`src/rtl/swerve_seq_pkg.sv`:
```
// Shared types and constants for the swerve steering sequencer and its picker.
// Build option SWERVE_SEQ_RR_EN selects round-robin picking (fixed priority otherwise).
package swerve_seq_pkg;

  typedef enum logic [1:0] {
    IDLE,
    LOAD,
    RUN,
    REPORT
  } seq_state_e;

  localparam int ANGLE_W        = 12;
  localparam int LOAD_CYCLES    = 2;
  localparam int DEF_NUM_CH     = 4;
  localparam int DEF_MAX_ACTIVE = 2;
  localparam int DEF_TIMEOUT_W  = 24;
  localparam logic [23:0] DEF_TIMEOUT_CYCLES = 24'd5000000;

  // Index width that stays legal for a single-channel build.
  function automatic int idxWidth(input int n);
    return (n > 1) ? $clog2(n) : 1;
  endfunction

endpackage

```
`src/rtl/swerve_seq_picker.sv`:
```
// Chooses one channel out of the eligible mask each cycle.
// With SWERVE_SEQ_RR_EN the search rotates from an internal pointer; otherwise lowest index wins.
module swerve_seq_picker
  import swerve_seq_pkg::*;
#(
  parameter int NUM_CH = DEF_NUM_CH,
  localparam int IDX_W = idxWidth(NUM_CH)
) (
  input  logic              clock,
  input  logic              reset_n,
  input  logic [NUM_CH-1:0] eligible_i,
  input  logic              advance_i,
  output logic [NUM_CH-1:0] grant_o,
  output logic [IDX_W-1:0]  index_o
);

`ifdef SWERVE_SEQ_RR_EN
  localparam int SUM_W = IDX_W + 1;

  logic [IDX_W-1:0] ptr_q;
  logic [SUM_W-1:0] sum;
  logic [IDX_W-1:0] cand;
  logic             found;

  // Scan every channel once, starting at the pointer and wrapping at NUM_CH.
  always_comb begin
    grant_o = '0;
    index_o = '0;
    found   = 1'b0;
    sum     = '0;
    cand    = '0;
    for (int k = 0; k < NUM_CH; k++) begin
      sum = {1'b0, ptr_q} + SUM_W'(k);
      if (sum >= SUM_W'(NUM_CH)) sum = sum - SUM_W'(NUM_CH);
      cand = sum[IDX_W-1:0];
      if (!found && eligible_i[cand]) begin
        found         = 1'b1;
        grant_o[cand] = 1'b1;
        index_o       = cand;
      end
    end
  end

  always_ff @(posedge clock or negedge reset_n) begin
    if (!reset_n) begin
      ptr_q <= '0;
    end else if (advance_i) begin
      ptr_q <= (index_o == IDX_W'(NUM_CH - 1)) ? '0 : index_o + 1'b1;
    end
  end
`else
  logic found;
  logic unusedInputs;

  assign unusedInputs = clock ^ reset_n ^ advance_i;

  always_comb begin
    grant_o = '0;
    index_o = '0;
    found   = 1'b0;
    for (int k = 0; k < NUM_CH; k++) begin
      if (!found && eligible_i[k]) begin
        found      = 1'b1;
        grant_o[k] = 1'b1;
        index_o    = IDX_W'(k);
      end
    end
  end
`endif

endmodule

```
`src/rtl/swerve_steer_sequencer.sv`:
```
// Latches a multi-wheel steering command and dispatches per-channel angle_update pulses under a
// current budget, with per-channel done/timeout tracking. Option: SWERVE_SEQ_RR_EN (round-robin pick).
module swerve_steer_sequencer
  import swerve_seq_pkg::*;
#(
  parameter int NUM_CH     = DEF_NUM_CH,
  parameter int MAX_ACTIVE = DEF_MAX_ACTIVE,
  parameter int TIMEOUT_W  = DEF_TIMEOUT_W,
  parameter logic [TIMEOUT_W-1:0] TIMEOUT_CYCLES = TIMEOUT_W'(DEF_TIMEOUT_CYCLES)
) (
  input  logic                      clock,
  input  logic                      reset_n,
  input  logic                      cmd_valid_i,
  output logic                      cmd_ready_o,
  input  logic [ANGLE_W*NUM_CH-1:0] cmd_angles_i,
  input  logic [NUM_CH-1:0]         cmd_mask_i,
  input  logic                      abort_i,
  input  logic [NUM_CH-1:0]         at_target_i,
  input  logic [NUM_CH-1:0]         angle_done_i,
  output logic [ANGLE_W*NUM_CH-1:0] target_angle_o,
  output logic [NUM_CH-1:0]         angle_update_o,
  output logic                      busy_o,
  output logic [NUM_CH-1:0]         ch_fault_o,
  output logic                      seq_done_o
);

  localparam int IDX_W = idxWidth(NUM_CH);
  localparam int CNT_W = $clog2(NUM_CH + 1);

  seq_state_e                              state_q, state_d;
  logic [1:0]                              loadCnt_q, loadCnt_d;
  logic [NUM_CH-1:0]                       pending_q, pending_d;
  logic [NUM_CH-1:0]                       active_q, active_d;
  logic [NUM_CH-1:0][TIMEOUT_W-1:0]        timer_q, timer_d;
  logic [NUM_CH-1:0][ANGLE_W-1:0]          target_q, target_d;
  logic [NUM_CH-1:0]                       update_q, update_d;
  logic                                    busy_q, busy_d;
  logic [NUM_CH-1:0]                       fault_q, fault_d;

  logic [NUM_CH-1:0][ANGLE_W-1:0]          cmdAngles;
  logic [CNT_W-1:0]                        activeCount;
  logic [NUM_CH-1:0]                       eligible;
  logic [NUM_CH-1:0]                       grant;
  logic [IDX_W-1:0]                        pickIdx;

  assign cmdAngles = cmd_angles_i;

  always_comb begin
    activeCount = '0;
    for (int i = 0; i < NUM_CH; i++) activeCount = activeCount + CNT_W'(active_q[i]);
  end

  // The budget is judged on the slots held at the start of the cycle, so a freed slot is reused next cycle.
  assign eligible = (state_q == RUN && !abort_i && activeCount < CNT_W'(MAX_ACTIVE)) ? pending_q : '0;

  swerve_seq_picker #(.NUM_CH(NUM_CH)) uPicker (
    .clock      (clock),
    .reset_n    (reset_n),
    .eligible_i (eligible),
    .advance_i  (|grant),
    .grant_o    (grant),
    .index_o    (pickIdx)
  );

  always_comb begin
    state_d   = state_q;
    loadCnt_d = loadCnt_q;
    pending_d = pending_q;
    active_d  = active_q;
    timer_d   = timer_q;
    target_d  = target_q;
    update_d  = '0;
    busy_d    = busy_q;
    fault_d   = fault_q;
    unique case (state_q)
      IDLE: begin
        if (cmd_valid_i) begin
          for (int i = 0; i < NUM_CH; i++) begin
            if (cmd_mask_i[i]) target_d[i] = cmdAngles[i];
          end
          pending_d = cmd_mask_i;
          active_d  = '0;
          fault_d   = '0;
          busy_d    = 1'b1;
          loadCnt_d = '0;
          state_d   = (cmd_mask_i == '0) ? REPORT : LOAD;
        end
      end
      LOAD: begin
        if (abort_i) begin
          pending_d = '0;
          active_d  = '0;
          state_d   = REPORT;
        end else if (loadCnt_q == 2'(LOAD_CYCLES - 1)) begin
          state_d = RUN;
        end else begin
          loadCnt_d = loadCnt_q + 1'b1;
        end
      end
      RUN: begin
        if (abort_i) begin
          pending_d = '0;
          active_d  = '0;
          state_d   = REPORT;
        end else if (pending_q == '0 && active_q == '0) begin
          state_d = REPORT;
        end else begin
          for (int i = 0; i < NUM_CH; i++) begin
            if (active_q[i]) begin
              if (angle_done_i[i]) begin
                active_d[i] = 1'b0;
              end else if (timer_q[i] == '0) begin
                active_d[i] = 1'b0;
                fault_d[i]  = 1'b1;
              end else begin
                timer_d[i] = timer_q[i] - 1'b1;
              end
            end
          end
          // A channel already at target retires straight from pending without using a slot.
          if (grant != '0) begin
            pending_d = pending_q & ~grant;
            if ((grant & at_target_i) == '0) begin
              update_d         = grant;
              active_d         = active_d | grant;
              timer_d[pickIdx] = TIMEOUT_CYCLES;
            end
          end
        end
      end
      REPORT: begin
        busy_d  = 1'b0;
        state_d = IDLE;
      end
      default: state_d = IDLE;
    endcase
  end

  always_ff @(posedge clock or negedge reset_n) begin
    if (!reset_n) begin
      state_q   <= IDLE;
      loadCnt_q <= '0;
      pending_q <= '0;
      active_q  <= '0;
      timer_q   <= '0;
      target_q  <= '0;
      update_q  <= '0;
      busy_q    <= 1'b0;
      fault_q   <= '0;
    end else begin
      state_q   <= state_d;
      loadCnt_q <= loadCnt_d;
      pending_q <= pending_d;
      active_q  <= active_d;
      timer_q   <= timer_d;
      target_q  <= target_d;
      update_q  <= update_d;
      busy_q    <= busy_d;
      fault_q   <= fault_d;
    end
  end

  assign cmd_ready_o    = (state_q == IDLE);
  assign seq_done_o     = (state_q == REPORT);
  assign target_angle_o = target_q;
  assign angle_update_o = update_q;
  assign busy_o         = busy_q;
  assign ch_fault_o     = fault_q;

endmodule

```
`config.mk`:
```
export PLATFORM = asap7
export DESIGN_NAME = swerve_steer_sequencer
export DESIGN_NICKNAME = d
export VERILOG_FILES = /design/src/rtl/swerve_seq_pkg.sv /design/src/rtl/swerve_seq_picker.sv /design/src/rtl/swerve_steer_sequencer.sv
export SDC_FILE = /design/constraint.sdc
export NUM_CORES = 1
export LEC_CHECK = 0
export BUFFER_PORTS_ARGS = -buffer_cell BUFx2_ASAP7_75t_R
export CAP_MARGIN = 20
export CORE_UTILIZATION = 45
export CORNER = TC
export CTS_CLUSTER_SIZE = 8
export DETAILED_ROUTE_END_ITERATION = 6
export PLACE_DENSITY_LB_ADDON = 0.08
export SLEW_MARGIN = 20
export SYNTH_ARGS = -nofsm -noshare
export SYNTH_HDL_FRONTEND = slang
export SYNTH_SLANG_ARGS = --single-unit
```
`constraint.sdc`:
```
# times in ps, capacitances in fF
create_clock -name clock -period 710 [get_ports clock]
set_input_delay 142 -clock clock [delete_from_list [all_inputs] [get_ports clock]]
set_output_delay 142 -clock clock [all_outputs]
set_load 10 [all_outputs]
```
==> impl_metrics.toml, run 1 <==
[critical_path]
r2r_slack_ps = 298
r2r-start = "state_q[0]$_DFFE_PN0P_"
cp-end-kind = "output port"
path_max_fanout = 13
cp-start-kind = "register"
slowest_stage = "DFFASRHQNx1"
cp_data_required_time_ps = 568
startpoint = "state_q[0]$_DFFE_PN0P_"
r2r_cells = 5
cp.arrival_ps = 285
r2r_end = "timer_q[91]$_DFFE_PN0P_"
endpoint = "seq_done_o"
crit_path_max_incr_delay_ps = 107
path_cells = "NOR2x1 -> BUFx2"
worstSetupPathType = "register to output port"

[placement]
post-dp-hpwl_mm = 1.94
io_buffers = 122
gp_congestion = 0.550

[clock_tree]
cts_made_buffers = 17
insertion_delay_ps = 87
ctsHoldBuffers = 0
clockBufferDepth = 2
cts_tree = "built"
cts_resized = 0
root_buffer = "BUFx4"
clock_sinks = 165
htreeDepth = 4
cts_setup_buffers = 0
clkTransAtPathRegs_ps = 17

[logic_synthesis]
yosysUniqueCellTypes = 41
synth-simple-area-share_pct = 25.2
netlist_top_cells_count = "165 x DFFASRHQNx1, 117 x INVx1, 108 x AO21x1, 77 x AND3x1, 47 x NAND2x1"
seq_area_frac_synth_pct = 46.5
yosys-top-cells-area = "DFFASRHQNx1 47%, AO21x1 7.0%, AND3x1 5.0%"
synth_top_area_share_pct = 46.5
syn_area_um2 = 134
synth_top_flop_cell = "DFFASRHQNx1"
synthArstFlopShare_pct = 100
synth_compound_area_share_pct = 20.0
synthXorXnorAreaFrac_pct = 1.55
netlist_instances = 929
synth_comb_area_leader = "simple AND/OR/NAND/NOR gates"
synth_area_per_cell_um2 = 0.145
yosys.cell_count.top_type = "DFFASRHQNx1"
synth-seq-cells = 165
synth_top_area_cell = "DFFASRHQNx1"
ys_warn_count = 1
yosys.area_share.adder_pct = 0

[final_layout]
drive_above_1_share_pct = 23.4
final_net_count = 1258
syn_to_final_growth_pct = 15.8
fillCellCount = 1640
insertedDiodeCount = 0

[global_route]
grt_pass1_vias = 8658
grt_pass1_wl_mm = 4.28
grt_use_total_pct = 8.98
grt_max_degree = 91
grt_overflow_total = 0

[status]
status = "complete, no violations"

[timing]
hold_slack_ps = 56.8
fmax_ghz = 2.34
hold_viol_final = 0
setup_viol = 0
fin_skew_ps = 6.19
finalCriticalPeriod_ps = 427
slew_headroom_pct = 27.0
worstMarginPinSlew_ps = 234
slew_violations = 0
fin_setup_tns_ps = 0
rsz0062_at_grt = "no"
post-route-period-util_pct = 60.2

[die]
pin_count = 123
die_area_um2 = 372
die-width_um = 19.3
start_util_pct = 45.9
row_count = 63
core_area_um2 = 293
die_y_um = 19.3

[routing]
drc_errors = 0
wire_per_inst_um = 2.00
ant_nets = 0
routed_wl_mm = 2.67
dr.pass1.iters = 4
drt_iter0_markers = 243
avgViaCountPerCell = 7.14
vias = 9497

[pwr]
p_int_w = 0.000756
p_leak_nw = 102
power_frac_clock_pct = 17.3
ir_drop_mv = 2.95
combPwrFrac_pct = 43.4
p_sw_w = 0.000575
p_sw_share_pct = 43.2
p_per_area_nw_per_um2 = 8550
seqPwrFrac_pct = 39.2

[hold_path]
hold_depth = 1
hp-class = "register to register"

[flow_run]
drv_cap = 0
-- routing by layer --
| layer | routed length [µm] | vias to the layer above | global-route usage, % |
|---|---|---|---|
| M7 | 0 | - | 0 |
| M6 | 0 | 0 | 0 |
| M5 | 41 | 0 | 1.97 |
| M4 | 329 | 49 | 4.95 |
| M3 | 1170 | 464 | 15.9 |
| M2 | 1130 | 5381 | 21.9 |
| M1 | - | 3603 | - |
-- final cells by class --
| class | instances | area, µm² | share of cell area, % |
|---|---|---|---|
| flip-flops and latches | 165 | 62.5 | 40.2 |
| clock inverters | 6 | 0.525 | 0.337 |
| repair buffers | 124 | 9.21 | 5.92 |
| well taps | 126 | 3.67 | 2.36 |
| clock buffers | 24 | 4.34 | 2.79 |
| inverters | 119 | 5.25 | 3.37 |
| multi-input cells | 602 | 62.9 | 40.4 |
| tie cells | 165 | 7.22 | 4.63 |
-- power by group through the flow --
stage / clock network, W / logic, W / registers [W]
floorplan: 0 / 0.000509 / 0.000500
global placement: 0 / 0.000576 / 0.000527
detailed placement: 0 / 0.000580 / 0.000526
CTS: 0.000235 / 0.000580 / 0.000522
global route: 0.000242 / 0.000603 / 0.000532
finish: 0.000231 / 0.000578 / 0.000523
-- worst max-delay path: cells and delay by family (launching register included) --
| kind | cells | cell delay (ps) |
|---|---|---|
| flops | 1 | 107 |
| buf+inv | 1 | 47 |
| simple gates | 1 | 40 |
-- worst min-delay path by stage --
| stage | start | endpoint | slack (ps) |
|---|---|---|---|
| after floorplan | busy_o$_DFFE_PN0P_ | busy_o$_DFFE_PN0P_ | 55 |
| after global placement | busy_o$_DFFE_PN0P_ | busy_o$_DFFE_PN0P_ | 57 |
| after detailed placement | busy_o$_DFFE_PN0P_ | busy_o$_DFFE_PN0P_ | 58 |
| after CTS | busy_o$_DFFE_PN0P_ | busy_o$_DFFE_PN0P_ | 58 |
| after global routing | busy_o$_DFFE_PN0P_ | busy_o$_DFFE_PN0P_ | 60 |
| final | busy_o$_DFFE_PN0P_ | busy_o$_DFFE_PN0P_ | 57 |
-- sequential cells by signal, summed over array words and instances (netlist names) --
register	flops
active_q	4
angle_update_o	4
busy_o	1
ch_fault_o	4
loadCnt_q	2
pending_q	4
state_q	2
target_angle_o	48
timer_q	96
-- cells in the final DEF (no fill, tap or decap), types with 6 or more instances in the layout --
| cell | count |
|---|---|
| DFFASRHQNx1 | 165 |
| TIEHIx1 | 165 |
| BUFx2 | 124 |
| INVx1 | 117 |
| AO21x1 | 108 |
| AND3x1 | 77 |
| NAND2x1 | 47 |
| AND4x1 | 41 |
| NOR2x1 | 40 |
| AOI21x1 | 39 |
| AND2x2 | 38 |
| OR3x1 | 31 |
| OA21x2 | 30 |
| OAI21x1 | 22 |
| BUFx10 | 19 |
| OR4x1 | 17 |
| AND5x1 | 17 |
| NAND3x1 | 15 |
| XNOR2x2 | 11 |
| OA211x2 | 8 |
| AO31x2 | 8 |
| OR2x2 | 6 |
| NOR3x1 | 6 |
| AOI211x1 | 6 |
-- cells by family after synthesis --
group,Yosys count
other cells,1
compound gates,241
simple gates,348
flops,165
buf+inv,161
xor+xnor,13
-- through the flow --
| stage | setup slack [ps] | util (%) | power, W | cells | instance area [µm²] |
|---|---|---|---|---|---|
| after CTS | 280 | 53.1 | 0.00134 | 1331 | 156 |
| after global placement | 283 | 51.5 | 0.00110 | 1301 | 151 |
| after floorplan | 348 | - | 0.00101 | 1093 | 142 |
| after global routing | 268 | 53.1 | 0.00138 | 1331 | 156 |
| final | 283 | 53.1 | 0.00133 | 1331 | 156 |
| after detailed placement | 280 | 51.5 | 0.00111 | 1301 | 151 |
No activity file was read; power rests on OpenSTA's default activity.
==> inputs of run 2 (changes only) <==
Clock period 710 ps to 350 ps, I/O delays scaled along.
==> impl_metrics.toml, run 2 (synthesis gave the netlist of run 1 again) <==
[status]
status = "complete, no violations"

[critical_path]
slowest_stage = "DFFASRHQNx1"
r2r_cells = 6
endpoint = "cmd_ready_o"
r2r-start = "pending_q[0]$_DFFE_PN0P_"
cp_data_required_time_ps = 280
worstSetupPathType = "register to output port"
r2r_end = "timer_q[18]$_DFFE_PN0P_"
path_max_fanout = 12
path_cells = "BUFx3 -> AND2x2 -> BUFx2"
r2r_slack_ps = 22
cp-end-kind = "output port"
cp.arrival_ps = 263
crit_path_max_incr_delay_ps = 64
cp-start-kind = "register"
startpoint = "state_q[0]$_DFFE_PN0P_"

[timing]
rsz0062_at_grt = "no"
worstMarginPinSlew_ps = 157
fin_skew_ps = 5.96
fin_setup_tns_ps = 0
slew_violations = 0
setup_viol = 0
worst_slack_ps = 17.2
finalCriticalPeriod_ps = 333
hold_viol_final = 0
slew_headroom_pct = 51.1
fmax_ghz = 3.00
post-route-period-util_pct = 95.1

[routing]
ant_nets = 0
routed_wl_mm = 2.72
drc_errors = 0
vias = 9667
avgViaCountPerCell = 6.91
wire_per_inst_um = 1.95
drt_iter0_markers = 169
m2_length_mm = 1.12
m3_length_mm = 1.25
dr.pass1.iters = 4
m4WireLength_um = 307

[clock_tree]
cts_made_buffers = 17
htreeDepth = 4
cts_tree = "built"
clock_sinks = 165
clkTransAtPathRegs_ps = 17
cts_resized = 0
insertion_delay_ps = 86
root_buffer = "BUFx4"
clockBufferDepth = 2

[global_route]
grt_overflow_total = 0
grt_max_degree = 50
grt_pass1_wl_mm = 4.44
grt_use_total_pct = 9.27
grt_pass1_vias = 8913

[die]
pin_count = 123
core_area_um2 = 293
die-width_um = 19.3
row_count = 63
die_area_um2 = 372
start_util_pct = 45.9
die_y_um = 19.3

[placement]
gp_congestion = 0.550
dp_slack_ps = 17.0
io_buffers = 122
post-dp-hpwl_mm = 2.02

[final_layout]
final_cell_mix = "165 x DFFASRHQNx1, 165 x TIEHIx1, 148 x BUFx2, 117 x INVx1, 108 x AO21x1"
syn_to_final_growth_pct = 20.0
insertedDiodeCount = 0
largest_register_ffs = 96
regMostFlops = "timer_q"
fillCellCount = 1652
drive_above_1_share_pct = 27.4
final_net_count = 1323

[pwr]
p_int_w = 0.00157
p_sw_w = 0.00119
combPwrFrac_pct = 45.7
power_frac_clock_pct = 17.4
ir_drop_mv = 6.68
p_sw_share_pct = 43.1
p_leak_nw = 111
seqPwrFrac_pct = 36.9
p_per_area_nw_per_um2 = 17100

[flow_run]
drv_cap = 0

[hold_path]
hp-class = "input pin to asynchronous set/reset pin"
run 2: cell type report:
cell class	instances	area (µm²)	share of cell area, %
inverters	119	5.25	3.25
clock buffers	22	4.24	2.63
repair buffers	189	14.7	9.10
well taps	126	3.67	2.28
tie cells	165	7.22	4.47
multi-input cells	602	62.9	39.0
flip-flops and latches	165	62.5	38.7
clock inverters	10	0.860	0.533
run 2: repair_timing:
item / CTS / global route
hold endpoints to repair: 25 / 4
setup buffers: 0 / 0
hold buffers: 23 / 4
endpoints found under the setup margin: 0 / 0
run 2: per-stage QoR:
step / utilization, % / cell area (µm²) / hold WS (ps) / std cells / power [W]
after floorplan: - / 142 / 48.8 / 1093 / 0.00205
after global placement: 52.7 / 154 / 57.2 / 1339 / 0.00228
after detailed placement: 52.7 / 154 / 57.6 / 1339 / 0.00229
after CTS: 55.0 / 161 / 0.115 / 1394 / 0.00277
after global routing: 55.1 / 161 / 9.34 / 1398 / 0.00286
final: 55.1 / 161 / 12.1 / 1398 / 0.00276
run 2: worst max-delay path, delay by kind of cell (launching register included):
| family | cells | cell delay (ps) |
|---|---|---|
| DFF | 1 | 64 |
| buffers and inverters | 2 | 77 |
| and+or+nand+nor | 1 | 32 |
run 2: worst min-delay path by stage:
| stage | from | end | slack [ps] | cells after the start |
|---|---|---|---|---|
| 2_1_floorplan | reset_n | active_q[0]$_DFFE_PN0P_ | 49 | 0 |
| 3_3_place_gp | busy_o$_DFFE_PN0P_ | busy_o$_DFFE_PN0P_ | 57 | 1 |
| 3_5_place_dp | busy_o$_DFFE_PN0P_ | busy_o$_DFFE_PN0P_ | 58 | 1 |
| 4_1_cts | cmd_angles_i[20] | target_angle_o[20]$_DFFE_PN0P_ | 0.1 | 2 |
| 5_1_grt | cmd_angles_i[27] | target_angle_o[27]$_DFFE_PN0P_ | 9 | 3 |
| 6_report | reset_n | target_angle_o[16]$_DFFE_PN0P_ | 12 | 2 |
run 2: layer usage:
layer  track usage [%]  part of all wire (%)
M6                   0                     0
M2                22.2                    41
M5                1.99                   1.6
M4                4.59                    11
M7                   0                     0
M3                17.2                    46
run 2: power by group through the flow:
stage	registers (W)	logic [W]	clock network, W
after global routing	0.00104	0.00132	0.000505
after CTS	0.00102	0.00127	0.000487
after global placement	0.00103	0.00126	0
after floorplan	0.00101	0.00103	0
after detailed placement	0.00103	0.00126	0
final	0.00102	0.00126	0.000480
==> inputs of run 3 (changes only) <==
--- a/config.mk
+++ b/config.mk
@@ -16,3 +16,5 @@
 export SYNTH_ARGS = -nofsm -noshare
 export SYNTH_HDL_FRONTEND = slang
+export SYNTH_HIERARCHICAL = 1
+export SYNTH_MINIMUM_KEEP_SIZE = 0
 export SYNTH_SLANG_ARGS = --single-unit
--- a/constraint.sdc
+++ b/constraint.sdc
@@ -3,3 +3,3 @@
 set_input_delay 70 -clock clock [delete_from_list [all_inputs] [get_ports clock]]
 set_output_delay 70 -clock clock [all_outputs]
-set_load 10 [all_outputs]
+set_load 2 [all_outputs]
==> impl_metrics.toml, run 3 <==
[die]
die_y_um = 19.2
start_util_pct = 45.6
die-width_um = 19.2
die_area_um2 = 368
core_area_um2 = 291
pin_count = 123
row_count = 63

[logic_synthesis]
synth_area_per_cell_um2 = 0.143
ys_warn_count = 33
synthArstFlopShare_pct = 100
syn_area_um2 = 133
yosys-top-cells-area = "DFFASRHQNx1 47%, AO21x1 6.9%, AND3x1 4.8%"
synth_top_flop_cell = "DFFASRHQNx1"
seq_area_frac_synth_pct = 47.1
yosys.cell_count.top_type = "DFFASRHQNx1"
synth_top_area_cell = "DFFASRHQNx1"
synth_top_area_share_pct = 47.1
synth-seq-cells = 165
yosysUniqueCellTypes = 43
netlist_instances = 927
netlist_top_cells_count = "165 x DFFASRHQNx1, 112 x INVx1, 105 x AO21x1, 73 x AND3x1, 66 x NOR2x1"

[critical_path]
cp-start-kind = "register"
crit_path_frequent_cell = "AND3x4"
crit_path_max_incr_delay_ps = 67
path_cells = "MAJx2 -> AO21x2 -> AND3x4 -> NOR2x2 -> AND3x4 -> OR4x1 -> AND3x2 -> AND3x4 -> OR5x1 -> OA21x2"
startpoint = "active_q[0]$_DFFE_PN0P_"
r2r-start = "active_q[0]$_DFFE_PN0P_"
worstSetupPathType = "register to register"
slowest_stage = "DFFASRHQNx1"
r2r_cells = 10
r2r_slack_ps = -53
cp_data_required_time_ps = 429
path_max_fanout = 5
cp-end-kind = "register"
cp.arrival_ps = 482

[final_layout]
insertedDiodeCount = 0
regMostFlops = "timer_q"
final_cell_mix = "170 x BUFx2, 165 x DFFASRHQNx1, 165 x TIEHIx1, 111 x INVx1, 104 x AO21x1"
utilization_pct = 58.9
syn_to_final_growth_pct = 29.1
final_net_count = 1408
drive_above_1_share_pct = 33.2
final_cell_count_no_fill = 1483
final_common_cell = "BUFx2"
largest_register_ffs = 96

[timing]
slew_violations = 0
worstMarginPinSlew_ps = 131
setup_viol = 100
fin_skew_ps = 5.90
post-route-period-util_pct = 115
slew_headroom_pct = 58.9
rsz0062_at_grt = "yes"
hold_slack_ps = 13.9
hold_viol_final = 0
fin_setup_tns_ps = -3450
finalCriticalPeriod_ps = 403
worst_slack_ps = -53.1
fmax_ghz = 2.48

[routing]
vias = 9958
drt_iter0_markers = 214
drc_errors = 0
wire_per_inst_um = 1.90
dr.pass1.iters = 4
avgViaCountPerCell = 6.71
ant_nets = 0
routed_wl_mm = 2.82

[clock_tree]
cts_tree = "built"
clkTransAtPathRegs_ps = 17
clockBufferDepth = 2
root_buffer = "BUFx4"
insertion_delay_ps = 87
htreeDepth = 4
cts_made_buffers = 17
clock_sinks = 165

[global_route]
gr-usage-m3_pct = 18.2
gr-usage-m4_pct = 4.54
grt.busiest_layer = "M2"
grt_max_degree = 52
grt_pass1_wl_mm = 4.53
grt_pass1_vias = 9250
grt_overflow_total = 0
use_m2_pct = 22.4
grt_use_total_pct = 9.53

[pwr]
combPwrFrac_pct = 33.7
power_frac_clock_pct = 26.6
p_sw_w = 0.000644
p_per_area_nw_per_um2 = 11200
seqPwrFrac_pct = 39.7
ir_drop_mv = 4.48
p_sw_share_pct = 33.5
p_int_w = 0.00128
p_leak_nw = 143

[status]
failed_checks = "negative setup slack"
status = "complete, but fails checks"

[placement]
post-dp-hpwl_mm = 2.06
gp_congestion = 0.560
numPlacedInstances = 1380
io_buffers = 122

[hold_path]
min_from = "cmd_angles_i[24]"
hp-class = "input pin to register"
hold_depth = 4

[flow_run]
drv_cap = 0
[run 3: changes by cell type in the layout (fill, tap and decap cells not counted), moves of 12 or more]
cell / previous run / this run
BUFx6f: 5 / 26
BUFx3: 35 / 74
AND3x1: 77 / 63
NOR2x1: 40 / 65
OR3x1: 31 / 19
BUFx2: 148 / 170
[run 3: cell type report]
type	count	area, µm²
inverter	113	5.02
timing repair buffer	274	23.5
multi-input combinational	608	64.2
sequential	165	62.5
clock buffer	25	4.81
tap	126	3.67
clock inverter	7	0.671
fill	1579	120
tie	165	7.22
[run 3: cell families after synthesis]
group	Yosys count	share of synthesized area (%)
simple gates	353	25.3
buf+inv	156	6.40
other cells	1	0.0329
xor+xnor	13	1.57
flops	165	47.1
fa+ha+maj	1	0.0987
compound gates	238	19.6
[run 3: worst paths after layout]
kind | end
min reg2reg | timer_q[23]$_DFFE_PN0P_
max | timer_q[57]$_DFFE_PN0P_
min in group asynchronous | target_angle_o[34]$_DFFE_PN0P_
max in group asynchronous | timer_q[11]$_DFFE_PN0P_
max reg2reg | timer_q[57]$_DFFE_PN0P_
min | target_angle_o[24]$_DFFE_PN0P_
[run 3: power by group through the flow]
stage               clock, W  combinational, W  sequential (W)
finish              0.000511          0.000648        0.000764
global route        0.000534          0.000686        0.000772
CTS                 0.000518          0.000645        0.000764
detailed placement         0          0.000630        0.000773
global placement           0          0.000625        0.000776
floorplan                  0          0.000439        0.000767
[run 3: worst max-delay path, delay by kind of cell (launching register included)]
| family | cells | cell delay, ps |
|---|---|---|
| DFF | 1 | 67 |
| AOI/OAI and AO/OA | 2 | 47 |
| and+or+nand+nor | 7 | 248 |
| adders and majority gates | 1 | 32 |
[run 3: layer usage]
layer  vias to the layer above  wire [µm]  share of wire (%)
M3                         462       1320                 47
M6                           0          0                  0
M1                        3874          -                  -
M2                        5581       1150                 41
M4                          41        300                 11
M7                           -          0                  0
M5                           0         41                1.5
[run 3: per-stage QoR]
stage | setup WS [ps] | power (W) | cell area [µm²]
CTS | -49.5 | 0.00193 | 170
global placement | -61.1 | 0.00140 | 159
finish | -53.1 | 0.00192 | 172
floorplan | -65.2 | 0.00121 | 142
global route | -63.1 | 0.00199 | 172
detailed placement | -65.6 | 0.00140 | 159
[run 3: timing repair]
action / CTS / global route
hold buffers: 33 / 15
endpoints found under the hold margin: 33 / 18
pin swaps: 9 / 11
setup buffers: 16 / 4
resized for setup: 29 / 7
gates cloned: 2 / 1
endpoints found under the setup margin: 102 / 104
